[config.mk]
export PLATFORM = ihp-sg13g2
export DESIGN_NAME = d_bus_mux_n
export DESIGN_NICKNAME = d
export VERILOG_FILES = /design/src/rtl/d_bus_mux_n.sv
export SDC_FILE = /design/constraint.sdc
export NUM_CORES = 1
export LEC_CHECK = 0
export BUFFER_PORTS_ARGS = -buffer_cell sg13g2_buf_4
export CORE_UTILIZATION = 45
export DETAILED_ROUTE_END_ITERATION = 7
export PLACE_DENSITY = 0.77
export SETUP_SLACK_MARGIN = 0.05
export SLEW_MARGIN = 20
export SYNTH_ARGS = -nofsm -noshare
export SYNTH_HDL_FRONTEND = slang
export SYNTH_SLANG_ARGS = --single-unit
[constraint.sdc]
create_clock -name clk -period 1.45 [get_ports clk]
set_input_delay 0.145 -clock clk [delete_from_list [all_inputs] [get_ports clk]]
set_output_delay 0.145 -clock clk [all_outputs]
set_load 0.005 [all_outputs]
[src/rtl/d_bus_mux_n.sv]
//------------------------------------------------------------------------------
// Module  : d_bus_mux_n
// Brief   : Data-side bus mux from core load/store port to NUM_SLV address regions
// Rev     : 1.0  initial release
//------------------------------------------------------------------------------
`default_nettype none

module d_bus_mux_n #(
    parameter int                            XLEN     = 32,
    parameter int                            ADDR_LEN = 16,
    parameter int                            NUM_SLV  = 2,
    parameter logic [NUM_SLV*ADDR_LEN-1:0]   SLV_BASE = {16'h8000, 16'h0000},
    parameter logic [NUM_SLV*ADDR_LEN-1:0]   SLV_MASK = {16'hC000, 16'hF000},
    parameter int unsigned                   TIMEOUT  = 255
) (
    input  logic                       clk,
    input  logic                       rstb,
    input  logic [ADDR_LEN-1:0]        addr,
    input  logic                       rd_req,
    input  logic                       wr_req,
    input  logic [XLEN/8-1:0]          be,
    input  logic [XLEN-1:0]            wr_data,
    output logic                       rd_ready,
    output logic                       wr_ready,
    output logic [XLEN-1:0]            rd_data,
    output logic                       err,
    output logic [ADDR_LEN-1:0]        s_addr,
    output logic [XLEN/8-1:0]          s_be,
    output logic [XLEN-1:0]            s_wr_data,
    output logic [NUM_SLV-1:0]         s_rd_en,
    output logic [NUM_SLV-1:0]         s_wr_en,
    input  logic [NUM_SLV*XLEN-1:0]    s_rd_data,
    input  logic [NUM_SLV-1:0]         s_rd_ready,
    input  logic [NUM_SLV-1:0]         s_wr_ready
);

    localparam int              BE_W  = XLEN / 8;
    localparam int              IDX_W = (NUM_SLV > 1) ? $clog2(NUM_SLV) : 1;
    localparam logic [8:0]      c_TMO = 9'(TIMEOUT);
    localparam logic [ADDR_LEN-1:0] c_ALIGN = {{(ADDR_LEN-2){1'b1}}, 2'b00};

    localparam logic [1:0] S_IDLE = 2'd0;
    localparam logic [1:0] S_BUSY = 2'd1;
    localparam logic [1:0] S_DONE = 2'd2;

    logic [1:0]          r_state;
    logic [1:0]          w_next;

    logic                r_dir;      // 1 = write
    logic [IDX_W-1:0]    r_idx;
    logic [BE_W-1:0]     r_be;
    logic [XLEN-1:0]     r_wdata;
    logic [ADDR_LEN-1:0] r_saddr;
    logic [XLEN-1:0]     r_rdata;
    logic                r_err;
    logic [7:0]          r_cnt;

    logic                w_req;
    logic                w_hit;
    logic [IDX_W-1:0]    w_hit_idx;
    logic [ADDR_LEN-1:0] w_hit_mask;
    logic                w_sel_rdy;
    logic [XLEN-1:0]     w_sel_rdata;
    logic                w_tmo;

    assign w_req = rd_req | wr_req;
    assign w_tmo = ({1'b0, r_cnt} + 9'd1) >= c_TMO;

    // Walk downwards so the lowest-index hit is the one left standing.
    always_comb begin
        w_hit      = 1'b0;
        w_hit_idx  = '0;
        w_hit_mask = '0;
        for (int i = NUM_SLV - 1; i >= 0; i--) begin
            if ((addr & SLV_MASK[i*ADDR_LEN +: ADDR_LEN]) ==
                (SLV_BASE[i*ADDR_LEN +: ADDR_LEN] & SLV_MASK[i*ADDR_LEN +: ADDR_LEN])) begin
                w_hit      = 1'b1;
                w_hit_idx  = IDX_W'(i);
                w_hit_mask = SLV_MASK[i*ADDR_LEN +: ADDR_LEN];
            end
        end
    end

    always_comb begin
        w_sel_rdy   = 1'b0;
        w_sel_rdata = '0;
        for (int i = 0; i < NUM_SLV; i++) begin
            if (r_idx == IDX_W'(i)) begin
                w_sel_rdy   = r_dir ? s_wr_ready[i] : s_rd_ready[i];
                w_sel_rdata = s_rd_data[i*XLEN +: XLEN];
            end
        end
    end

    always_ff @(posedge clk or negedge rstb) begin
        if (!rstb) begin
            r_state <= S_IDLE;
        end else begin
            r_state <= w_next;
        end
    end

    always_comb begin
        w_next = r_state;
        case (r_state)
            S_IDLE: begin
                if (w_req) begin
                    w_next = w_hit ? S_BUSY : S_DONE;
                end
            end
            S_BUSY: begin
                if (w_sel_rdy || w_tmo) begin
                    w_next = S_DONE;
                end
            end
            S_DONE:  w_next = S_IDLE;
            default: w_next = S_IDLE;
        endcase
    end

    always_comb begin
        rd_ready = 1'b0;
        wr_ready = 1'b0;
        err      = 1'b0;
        s_rd_en  = '0;
        s_wr_en  = '0;
        if (r_state == S_DONE) begin
            rd_ready = ~r_dir;
            wr_ready = r_dir;
            err      = r_err;
        end
        if (r_state == S_BUSY) begin
            for (int i = 0; i < NUM_SLV; i++) begin
                if (r_idx == IDX_W'(i)) begin
                    s_rd_en[i] = ~r_dir;
                    s_wr_en[i] = r_dir;
                end
            end
        end
    end

    always_ff @(posedge clk or negedge rstb) begin
        if (!rstb) begin
            r_dir   <= 1'b0;
            r_idx   <= '0;
            r_be    <= '0;
            r_wdata <= '0;
            r_saddr <= '0;
            r_rdata <= '0;
            r_err   <= 1'b0;
            r_cnt   <= '0;
        end else begin
            case (r_state)
                S_IDLE: begin
                    r_cnt <= '0;
                    if (w_req) begin
                        r_dir   <= wr_req;
                        r_idx   <= w_hit_idx;
                        r_be    <= be;
                        r_wdata <= wr_data;
                        r_saddr <= (addr & ~w_hit_mask) & c_ALIGN;
                        r_err   <= ~w_hit;
                        if (!w_hit && !wr_req) begin
                            r_rdata <= '0;
                        end
                    end
                end
                S_BUSY: begin
                    r_cnt <= r_cnt + 8'd1;
                    if (w_sel_rdy) begin
                        r_err <= 1'b0;
                        if (!r_dir) begin
                            r_rdata <= w_sel_rdata;
                        end
                    end else if (w_tmo) begin
                        r_err <= 1'b1;
                        if (!r_dir) begin
                            r_rdata <= '0;
                        end
                    end
                end
                default: begin
                    r_cnt <= '0;
                end
            endcase
        end
    end

    assign rd_data   = r_rdata;
    assign s_addr    = r_saddr;
    assign s_be      = r_be;
    assign s_wr_data = r_wdata;

endmodule

`default_nettype wire

==> impl_metrics.tcl, run 1 <==
set metrics [dict create \
    place.gp.congestion 0.547 \
    setup_viol 0 \
    crit_type "reg2reg" \
    max_slew.worst_pin.slew_ns 0.232 \
    avgSynthCellArea_um2 21.6 \
    dp_hpwl_um 15800 \
    vias 3540 \
    clock_path_buffers 2 \
    routed_via_density 5.27 \
    layout_commonest_cell "buf_4" \
    cts_tree "built" \
    slew_violations 0 \
    rows 34 \
    p_per_area_mw_per_mm2 822 \
    hp-start "be[0]" \
    grtUsageTotal_pct 9.64 \
    fin_skew_ns 0.00441 \
    htreeDepth 4 \
    netlist.area_leader.share_pct 59.5 \
    ys_warn_count 1 \
    period_share_pct 89.9 \
    p_int_uw 7850 \
    grt_start_max_net_pins 17 \
    cp_data_required_time_ns 1.66 \
    drtIter0Drc 143 \
    p_seq_share_pct 51.5 \
    dp.cells 605 \
    switching_share_pct 22.2 \
    violations "fanout limit" \
    cpLargestDelayFamily "simple AND/OR/NAND/NOR gates" \
    start_util_pct 46.3 \
    nets 797 \
    max_stage_delay_ns 0.23 \
    synth_simple_gate_area_share_pct 11.2 \
    fin_crit_ns 1.30 \
    power.share.clock_pct 14.4 \
    grt_pass1_wl_um 29900 \
    dieArea_mm2 0.0278 \
    synthCells 363 \
    drt-pass1-iter-count 4 \
    die_h_um 167 \
    path_cells "nor2_1, nor2b_1, buf_2, buf_1, mux2_1" \
    synth_cell_type_count 27 \
    clk_latency_ns 0.33 \
    instances_no_fill 672 \
    hold_path_class "in2reg" \
    pre_cts_ws_ns -0.0393 \
    yosysTopAreaCell "dfrbpq_1" \
    layout-drive-gt1-share_pct 36.3 \
    p_comb_share_pct 34.1 \
    drcViolationCount 0 \
    maxSlewHeadroom_pct 90.8 \
    synthToLayoutAreaGrowth_pct 56.9 \
    numPortBuffers 210 \
    num_tap_cells 0 \
    grt_setup_unrepaired "no" \
    endpoint_kind "flop" \
    cp_num_buf_inv 2 \
    crit_cells 5 \
    synth_area_mm2 0.00782 \
    io_pins 215 \
    crit_start "r_state[0]" \
    core_mm2 0.0169 \
    layout_common_cells "buf_4 (214), dfrbpq_1 (95), mux2_1 (81)" \
    cap_viol_max_count 0 \
    min_delay_path_depth 2 \
    totalWireLength_um 19800 \
    grt_pass1_vias 3831 \
    synthTopCellsByArea "dfrbpq_1 (59%), mux2_1 (19%), nor2_1 (4.5%), and2_1 (4.2%), a21oi_1 (3.9%)" \
    root_buffer "buf_4" \
    leakage_uw 0.415 \
    diodes 0 \
    post_drt_wl_per_cell_um 29.5 \
    cts_buffers 17 \
    synth_comb_area_leader "multiplexers" \
    worstReg2RegStart "r_state[0]" \
    fmax_mhz 767 \
    grt_antenna_before_repair 0 \
    antenna_left 0 \
    synthMuxAreaShare_pct 19.3 \
    switching_power_uw 2240 \
    critPathArrivalTime_ns 1.51 \
    final.setup.worst_slack_ns 0.147 \
    tns_ns 0 \
    fanout_violations 1 \
    synth-xor-area-share_pct 1.30 \
    clock_sinks 95 \
    synth_seq_cells 95 \
    die_w_um 167 \
    ir_drop_v 0.0144 \
    synth-compound-area-share_pct 5.15 \
    power_uw 10100 \
    hold_viol 0 \
    rr_worst_depth 5 \
    ys_seq_area_share_pct 59.5 \
    status "finished with violations" \
    grt_overflow_total 0 \
    crit_path_top_delay_cell "dfrbpq_1" \
    cp-start-kind "flop" \
    clk_pin_slew_worst_paths_ns 0.03 \
    path_max_fanout 8 \
]
==> sequential cells by signal (all words and copies together) (netlist names) <==
signal / count
r_idx: 1
s_wr_data: 32
r_dir: 1
s_addr: 14
r_cnt: 8
r_err: 1
r_state: 2
s_be: 4
rd_data: 32
==> cell usage after synthesis (all sizes together) <==
master / n
dfrbpq: 95
mux2: 81
nor2: 48
and2: 36
a21oi: 35
buf: 23
inv: 6
nand2: 6
o21ai: 5
nor2b: 4
xor2: 4
nand3: 3
nor3: 3
xnor2: 3
a22oi: 2
a21o: 1
and3: 1
and4: 1
mux4: 1
nand2b: 1
nand4: 1
or2: 1
or3: 1
tielo: 1
==> cell type report <==
cell class              count  area (um^2)
multi-input cells         238         2900
repair buffers            313         4280
tie cells                   2         14.5
inverters                   6         34.5
clock buffers              17          392
fillers                   711         4630
flip-flops and latches     95         4650
clock inverters             1         5.44
==> worst paths after layout <==
check	end	slack [ns]
max in group asynchronous	r_cnt[1]	0.93
min in group asynchronous	s_wr_data[27]	0.19
min	s_be[0]	0.02
min reg2reg	r_cnt[0]	0.29
max reg2reg	s_wr_data[24]	0.15
max	s_wr_data[24]	0.15
==> routing by layer <==
layer / vias up / routed length [um] / global-route usage (%)
Metal1: 1925 / - / -
Metal2: 1572 / 12300 / 27.6
Metal3: 43 / 7290 / 12.8
Metal4: 0 / 263 / 0
Metal5: - / 0 / 0
==> cells by family after synthesis <==
kind of cell           count (synthesis)
AND/OR/NAND/NOR                      106
flip-flops                            95
multiplexers                          82
AO/OA/AOI/OAI                         43
buffers and inverters                 29
XOR/XNOR                               7
other                                  1
==> power groups by stage <==
stage / clock network (uW) / logic (uW) / registers [uW]
final: 1450 / 3440 / 5200
after global routing: 1570 / 3690 / 5280
after CTS: 1480 / 3400 / 5200
after detailed placement: 0 / 3300 / 5230
after global placement: 0 / 3250 / 5200
after floorplan: 0 / 1610 / 5150
==> worst reg2reg max path, delay by kind of cell (launching register included) <==
kind	cells	stage delay (ns)
flip-flops	1	0.23
buffers and inverters	2	0.37
AND/OR/NAND/NOR	2	0.38
multiplexers	1	0.21
==> per-stage QoR <==
step	hold WS, ns	area [um^2]	util, %
after floorplan	0.242	7830	-
after global placement	0.264	11100	65.4
after detailed placement	0.273	11100	65.4
after CTS	0.00201	12200	72.0
after global routing	0.000156	12300	72.6
final	0.0249	12300	72.6
==> what timing repair did <==
item                                    in CTS  in global routing
endpoints found under the setup margin      32                 33
setup buffers                                0                  2
pin swaps                                    0                  1
hold buffers                                43                  4
gates resized for setup                      6                  8
hold endpoints to repair                    42                  4
(Power assumes the default switching activity.)
==> run 2, diff against run 1 <==
--- a/config.mk
+++ b/config.mk
@@ -5,10 +5,11 @@
 export SDC_FILE = /design/constraint.sdc
 export NUM_CORES = 1
 export LEC_CHECK = 0
+export ABC_AREA = 1
 export BUFFER_PORTS_ARGS = -buffer_cell sg13g2_buf_4
 export CORE_UTILIZATION = 45
 export DETAILED_ROUTE_END_ITERATION = 7
-export PLACE_DENSITY = 0.77
+export PLACE_DENSITY = 0.76
 export SETUP_SLACK_MARGIN = 0.05
 export SLEW_MARGIN = 20
 export SYNTH_ARGS = -nofsm -noshare
==> run 2 against run 1 <==
Net effect: the run still ends with fanout limit unresolved; critical path type unchanged; clock skew decreased by 0.00074 ns; non-clock buffer count increased by 10; via count increased by 18%; largest cell class unchanged; total power increased by 3.2%; sequential share of layout area decreased by 1.6 points.
==> impl_metrics.tcl, run 2 <==
set metrics [dict create \
    min_delay_path_depth 2 \
    grt_pass1_wl_um 30900 \
    switching_power_uw 2550 \
    synth_area_mm2 0.00835 \
    drtIter0Drc 165 \
    path_max_fanout 8 \
    nets 906 \
    ys_seq_area_share_pct 55.7 \
    instances_no_fill 781 \
    dieArea_mm2 0.0293 \
    use_metal2_pct 21.5 \
    metal4_usage_pct 0 \
    drt-pass1-iter-count 4 \
    switching_share_pct 24.5 \
    grtUsageTotal_pct 9.35 \
    numPortBuffers 210 \
    rr_worst_depth 12 \
    cap_viol_max_count 0 \
    violations "fanout limit" \
    slew_violations 0 \
    synth_common_cells "nand2_1 (104), dfrbpq_1 (95), mux2_1 (46), nand2_2 (46), a21oi_1 (41)" \
    post_drt_wl_per_cell_um 27.9 \
    routed_via_density 5.34 \
    ys_warn_count 1 \
    vias 4173 \
    hold_viol 0 \
    clock_path_buffers 2 \
    synth_cell_type_count 24 \
    dr_wl_metal4_um 296 \
    fin_crit_ns 1.35 \
    fmax_mhz 740 \
    die_w_um 171 \
    fanout_violations 1 \
    worstReg2RegStart "r_cnt[1]" \
    drcViolationCount 0 \
    status "finished with violations" \
    finalInstanceArea_mm2 0.0128 \
    synthToLayoutAreaGrowth_pct 53.7 \
    cp-start-kind "flop" \
    clock_sinks 95 \
    top_usage_layer "Metal2" \
    fin_skew_ns 0.00367 \
    ir_drop_v 0.00838 \
    htreeDepth 4 \
    layout-drive-gt1-share_pct 39.7 \
    synthCells 469 \
    layout_commonest_cell "buf_4" \
    grtUsagemetal3_pct 16.3 \
    die_h_um 171 \
    io_pins 215 \
    synth_seq_cells 95 \
    root_buffer "buf_4" \
    netlist.area_leader.share_pct 55.7 \
    dp_hpwl_um 17000 \
    hold_end "s_addr[5]" \
    power.share.clock_pct 14.1 \
    grt_setup_unrepaired "yes" \
    clk_latency_ns 0.33 \
    cts_buffers 17 \
    antenna_left 0 \
    max_slew.worst_pin.slew_ns 0.229 \
    wl_metal2_um 11000 \
    p_seq_share_pct 50.4 \
    grt_overflow_total 0 \
    final.setup.worst_slack_ns 0.0980 \
    grt_start_max_net_pins 17 \
    ys.flop_type "dfrbpq_1" \
    dp.cells 714 \
    p_comb_share_pct 35.5 \
    critPathArrivalTime_ns 1.57 \
    totalWireLength_um 21800 \
    layout_common_cells "buf_4 (214), nand2_1 (101), dfrbpq_1 (90)" \
    final_util_pct 71.4 \
    start_util_pct 46.5 \
    num_tap_cells 0 \
    maxSlewHeadroom_pct 90.9 \
    crit_type "reg2reg" \
    leakage_uw 0.452 \
    clk_pin_slew_worst_paths_ns 0.04 \
    diodes 0 \
    pre_cts_ws_ns 0.00862 \
    place.gp.congestion 0.601 \
    reg2reg_slack_ns 0.1 \
    hp-start "addr[5]" \
    synth.most_common_cell "nand2_1" \
    p_per_area_mw_per_mm2 811 \
    core_mm2 0.0180 \
    wl_metal3_um 10500 \
    cp_data_required_time_ns 1.67 \
    avgSynthCellArea_um2 17.8 \
    yosysTopAreaCell "dfrbpq_1" \
    synthTopCellsByArea "dfrbpq_1 (56%), mux2_1 (10%), nand2_1 (9.0%), nand2_2 (6.0%), a21oi_1 (4.5%)" \
    timing.rr.end "rd_data[1]" \
    period_share_pct 93.2 \
    grt_pass1_vias 4423 \
    setup_viol 0 \
    hold_path_class "in2reg" \
    dpl-instance-area_mm2 0.0116 \
    rows 35 \
    cts_tree "built" \
    endpoint_kind "flop" \
    p_int_uw 7850 \
    power_uw 10400 \
    grt_antenna_before_repair 0 \
]
## run 2: cell count changes after synthesis, moves of 7 or more
cell / previous run / this run
nand2_2: 0 / 46
nor2_1: 48 / 12
and2_1: 36 / 1
nand2_1: 6 / 104
mux2_1: 81 / 46
nand3_1: 3 / 37
a21oi_1: 34 / 41
inv_1: 6 / 27
## run 2: how the worst max path moves through the flow
stage	start	endpoint	slack, ns	cells past startpoint
2_1_floorplan	r_cnt[0]	rd_data[14]	0.18	12
3_3_place_gp	r_cnt[0]	rd_data[5]	0.09	11
3_5_place_dp	r_cnt[0]	rd_data[11]	0.009	11
4_1_cts	r_cnt[0]	rd_data[7]	0.05	11
5_1_grt	r_cnt[1]	rd_data[1]	-0.001	12
6_report	r_cnt[1]	rd_data[1]	0.1	12
## run 2: cell families (layout without fill, tap and decap cells)
family / Yosys count / count (layout) / synth area share (%)
AND/OR/NAND/NOR: 216 / 216 / 22.1
other: 1 / 2 / 0.0869
multiplexers: 46 / 46 / 9.99
flip-flops: 95 / 95 / 55.7
AO/OA/AOI/OAI: 54 / 54 / 6.02
buffers and inverters: 57 / 368 / 6.13
## run 2: power by group through the flow
stage	registers [uW]	logic [uW]	clock network (uW)
2_1_floorplan	5180	1680	0
3_3_place_gp	5230	3370	0
3_5_place_dp	5270	3420	0
4_1_cts	5240	3500	1480
5_1_grt	5320	4000	1570
6_report	5250	3700	1460
## run 2: routing by layer
layer	vias up	share of wire [%]
Metal4	2	1.4
Metal5	-	0.014
Metal1	2228	-
Metal3	46	48
Metal2	1897	51
## run 2: repair_timing
item / 4_1_cts / 5_1_grt
setup buffers: 1 / 10
gates resized for setup: 4 / 20
gates cloned: 0 / 0
endpoints found under the setup margin: 29 / 33
pin swaps: 3 / 6
hold buffers: 13 / 25
hold endpoints to repair: 13 / 25
## run 2: through the flow
stage | hold WS (ns) | TNS (ns)
after global routing | 0.000146 | -0.00131
after floorplan | 0.242 | 0
after CTS | 0.000380 | 0
after global placement | 0.279 | 0
final | 0.00982 | 0
after detailed placement | 0.283 | 0
## run 2: cell type report
cell class,count,area [um^2]
Sequential cell,95,4660
Clock buffer,17,392
Tie cell,2,14.5
Clock inverter,1,5.44
Timing Repair Buffer,323,4420
Multi-Input combinational cell,316,3200
Fill cell,762,5140
Inverter,27,149
## run 2: worst max-delay path: stages (launching register included)
cell,delay [ns]
dfrbpq_2,0.20
nand2_2,0.07
nor2_2,0.11
nand3_1,0.14
a21oi_2,0.10
nand2_2,0.09
a21oi_2,0.09
nand3_1,0.09
buf_4,0.10
buf_8,0.09
buf_16,0.08
nand2_1,0.03
nand2_1,0.04
==> run 3, diff against run 2 <==
--- a/config.mk
+++ b/config.mk
@@ -9,6 +9,7 @@
 export BUFFER_PORTS_ARGS = -buffer_cell sg13g2_buf_4
 export CORE_UTILIZATION = 45
 export DETAILED_ROUTE_END_ITERATION = 7
+export MAX_ROUTING_LAYER = Metal4
 export PLACE_DENSITY = 0.76
 export SETUP_SLACK_MARGIN = 0.05
 export SLEW_MARGIN = 20
==> run 3 against run 2 <==
Net effect: the run still ends with fanout limit unresolved; flip-flop and latch count did not move; fmax decreased by 0.27%; core utilization is 0.071 points higher; sequential share of layout area hardly changed; combinational power about the same; sequential power is essentially flat; global-route usage increased by 3.6 points; clock power about the same.
==> impl_metrics.tcl, run 3 (synthesis results as in run 2) <==
set metrics [dict create \
    p_comb_share_pct 35.6 \
    ff_latch_area_mm2 0.00466 \
    clk_latency_ns 0.33 \
    top_usage_layer "Metal2" \
    dp_hpwl_um 17000 \
    vias 4186 \
    start_util_pct 46.5 \
    p_seq_share_pct 50.4 \
    grt_antenna_before_repair 0 \
    cp-start-kind "flop" \
    dieArea_mm2 0.0293 \
    cap_viol_max_count 0 \
    htreeDepth 4 \
    power.share.clock_pct 14.0 \
    wl_metal2_um 11100 \
    violations "fanout limit" \
    metal4_usage_pct 0 \
    dr_wl_metal4_um 198 \
    ir_drop_v 0.00935 \
    grt_pass1_vias 4460 \
    hold_end "s_addr[5]" \
    root_buffer "buf_4" \
    drt-pass1-iter-count 4 \
    rr_worst_depth 12 \
    use_metal2_pct 21.6 \
    numPortBuffers 210 \
    fill_cells 759 \
    die_w_um 171 \
    leakage_uw 0.452 \
    fin_crit_ns 1.36 \
    core_mm2 0.0180 \
    grt_pass1_wl_um 31100 \
    hp-start "addr[5]" \
    tns_ns 0 \
    min_delay_path_depth 2 \
    max_slew.worst_pin.slew_ns 0.230 \
    path_max_fanout 8 \
    fanout_violations 1 \
    place.gp.congestion 0.758 \
    grtUsagemetal3_pct 16.3 \
    clock_path_buffers 2 \
    cp_data_required_time_ns 1.67 \
    instances_no_fill 781 \
    hold_viol 0 \
    drcViolationCount 0 \
    grt_setup_unrepaired "yes" \
    layout_common_cells "buf_4 (216), nand2_1 (101), dfrbpq_1 (90)" \
    dpl-instance-area_mm2 0.0116 \
    status "finished with violations" \
    layout_commonest_cell "buf_4" \
    die_h_um 171 \
    hold_path_class "in2reg" \
    rows 35 \
    antenna_left 0 \
    reg2reg_slack_ns 0.09 \
    crit_type "reg2reg" \
    maxSlewHeadroom_pct 90.8 \
    grt_start_max_net_pins 17 \
    clock_sinks 95 \
    io_pins 215 \
    endpoint_kind "flop" \
    cts_tree "built" \
    setup_viol 0 \
    period_share_pct 93.5 \
    worstReg2RegStart "r_cnt[1]" \
    synthToLayoutAreaGrowth_pct 53.8 \
    p_int_uw 7870 \
    num_tap_cells 0 \
    final_util_pct 71.5 \
    post_drt_wl_per_cell_um 27.9 \
    switching_share_pct 24.5 \
    routed_via_density 5.36 \
    slew_violations 0 \
    whs_ns 0.00951 \
    diodes 0 \
    fmax_mhz 738 \
    clk_pin_slew_worst_paths_ns 0.04 \
    nets 906 \
    fin_skew_ns 0.00295 \
    wl_metal3_um 10500 \
    dp.cells 714 \
    p_per_area_mw_per_mm2 811 \
    finalInstanceArea_mm2 0.0128 \
    grt_overflow_total 0 \
    totalWireLength_um 21800 \
    drtIter0Drc 160 \
    cts_buffers 17 \
    layout-drive-gt1-share_pct 39.8 \
    grtUsageTotal_pct 13.0 \
    switching_power_uw 2550 \
    timing.rr.end "rd_data[1]" \
    multi_input_area_mm2 0.00320 \
    critPathArrivalTime_ns 1.57 \
]
run 3: repair_timing:
item                                   CTS  global route
resized for setup                        4            23
setup buffers                            1            10
hold buffers                            13            25
setup endpoints to repair               29            33
pin swaps                                3             7
endpoints found under the hold margin   13            25
run 3: area by class of cell:
type                       instances  area share (%)
timing repair buffer             323            34.5
multi-input combinational        316            24.9
inverter                          27            1.16
tie                                2           0.113
clock buffer                      17            3.05
sequential                        95            36.3
clock inverter                     1          0.0424
run 3: routing by layer:
layer / up-vias / share of wire (%)
Metal2: 1908 / 51
Metal3: 49 / 48
Metal5: - / 0
Metal4: 0 / 0.91
Metal1: 2229 / -
run 3: power by group through the flow:
stage / Sequential [uW] / Combinational [uW] / Clock, uW
finish: 5250 / 3710 / 1460
global route: 5320 / 4020 / 1570
CTS: 5240 / 3500 / 1480
global placement: 5230 / 3370 / 0
detailed placement: 5270 / 3420 / 0
floorplan: 5180 / 1680 / 0
run 3: worst max path at each step:
stage,slack (ns),endpoint,depth (start not counted),from
5_1_grt,-0.001,rd_data[1],12,r_cnt[1]
2_1_floorplan,0.18,rd_data[14],12,r_cnt[0]
3_3_place_gp,0.09,rd_data[5],11,r_cnt[0]
4_1_cts,0.05,rd_data[7],11,r_cnt[0]
6_report,0.09,rd_data[1],12,r_cnt[1]
3_5_place_dp,0.009,rd_data[11],11,r_cnt[0]
run 3: stage by stage:
step / setup slack [ns] / total power, uW
2_1_floorplan: 0.176 / 6860
3_3_place_gp: 0.0899 / 8600
3_5_place_dp: 0.00862 / 8690
4_1_cts: 0.0529 / 10200
5_1_grt: -0.00131 / 10900
6_report: 0.0943 / 10400
run 3: worst max-delay path, stage by stage, from the launching register on:
cell      delay, ns
dfrbpq_2       0.20
nand2_2        0.07
nor2_2         0.12
nand3_1        0.14
a21oi_2        0.10
nand2_2        0.09
a21oi_2        0.09
nand3_1        0.09
buf_4          0.10
buf_8          0.09
buf_16         0.08
nand2_1        0.03
nand2_1        0.04
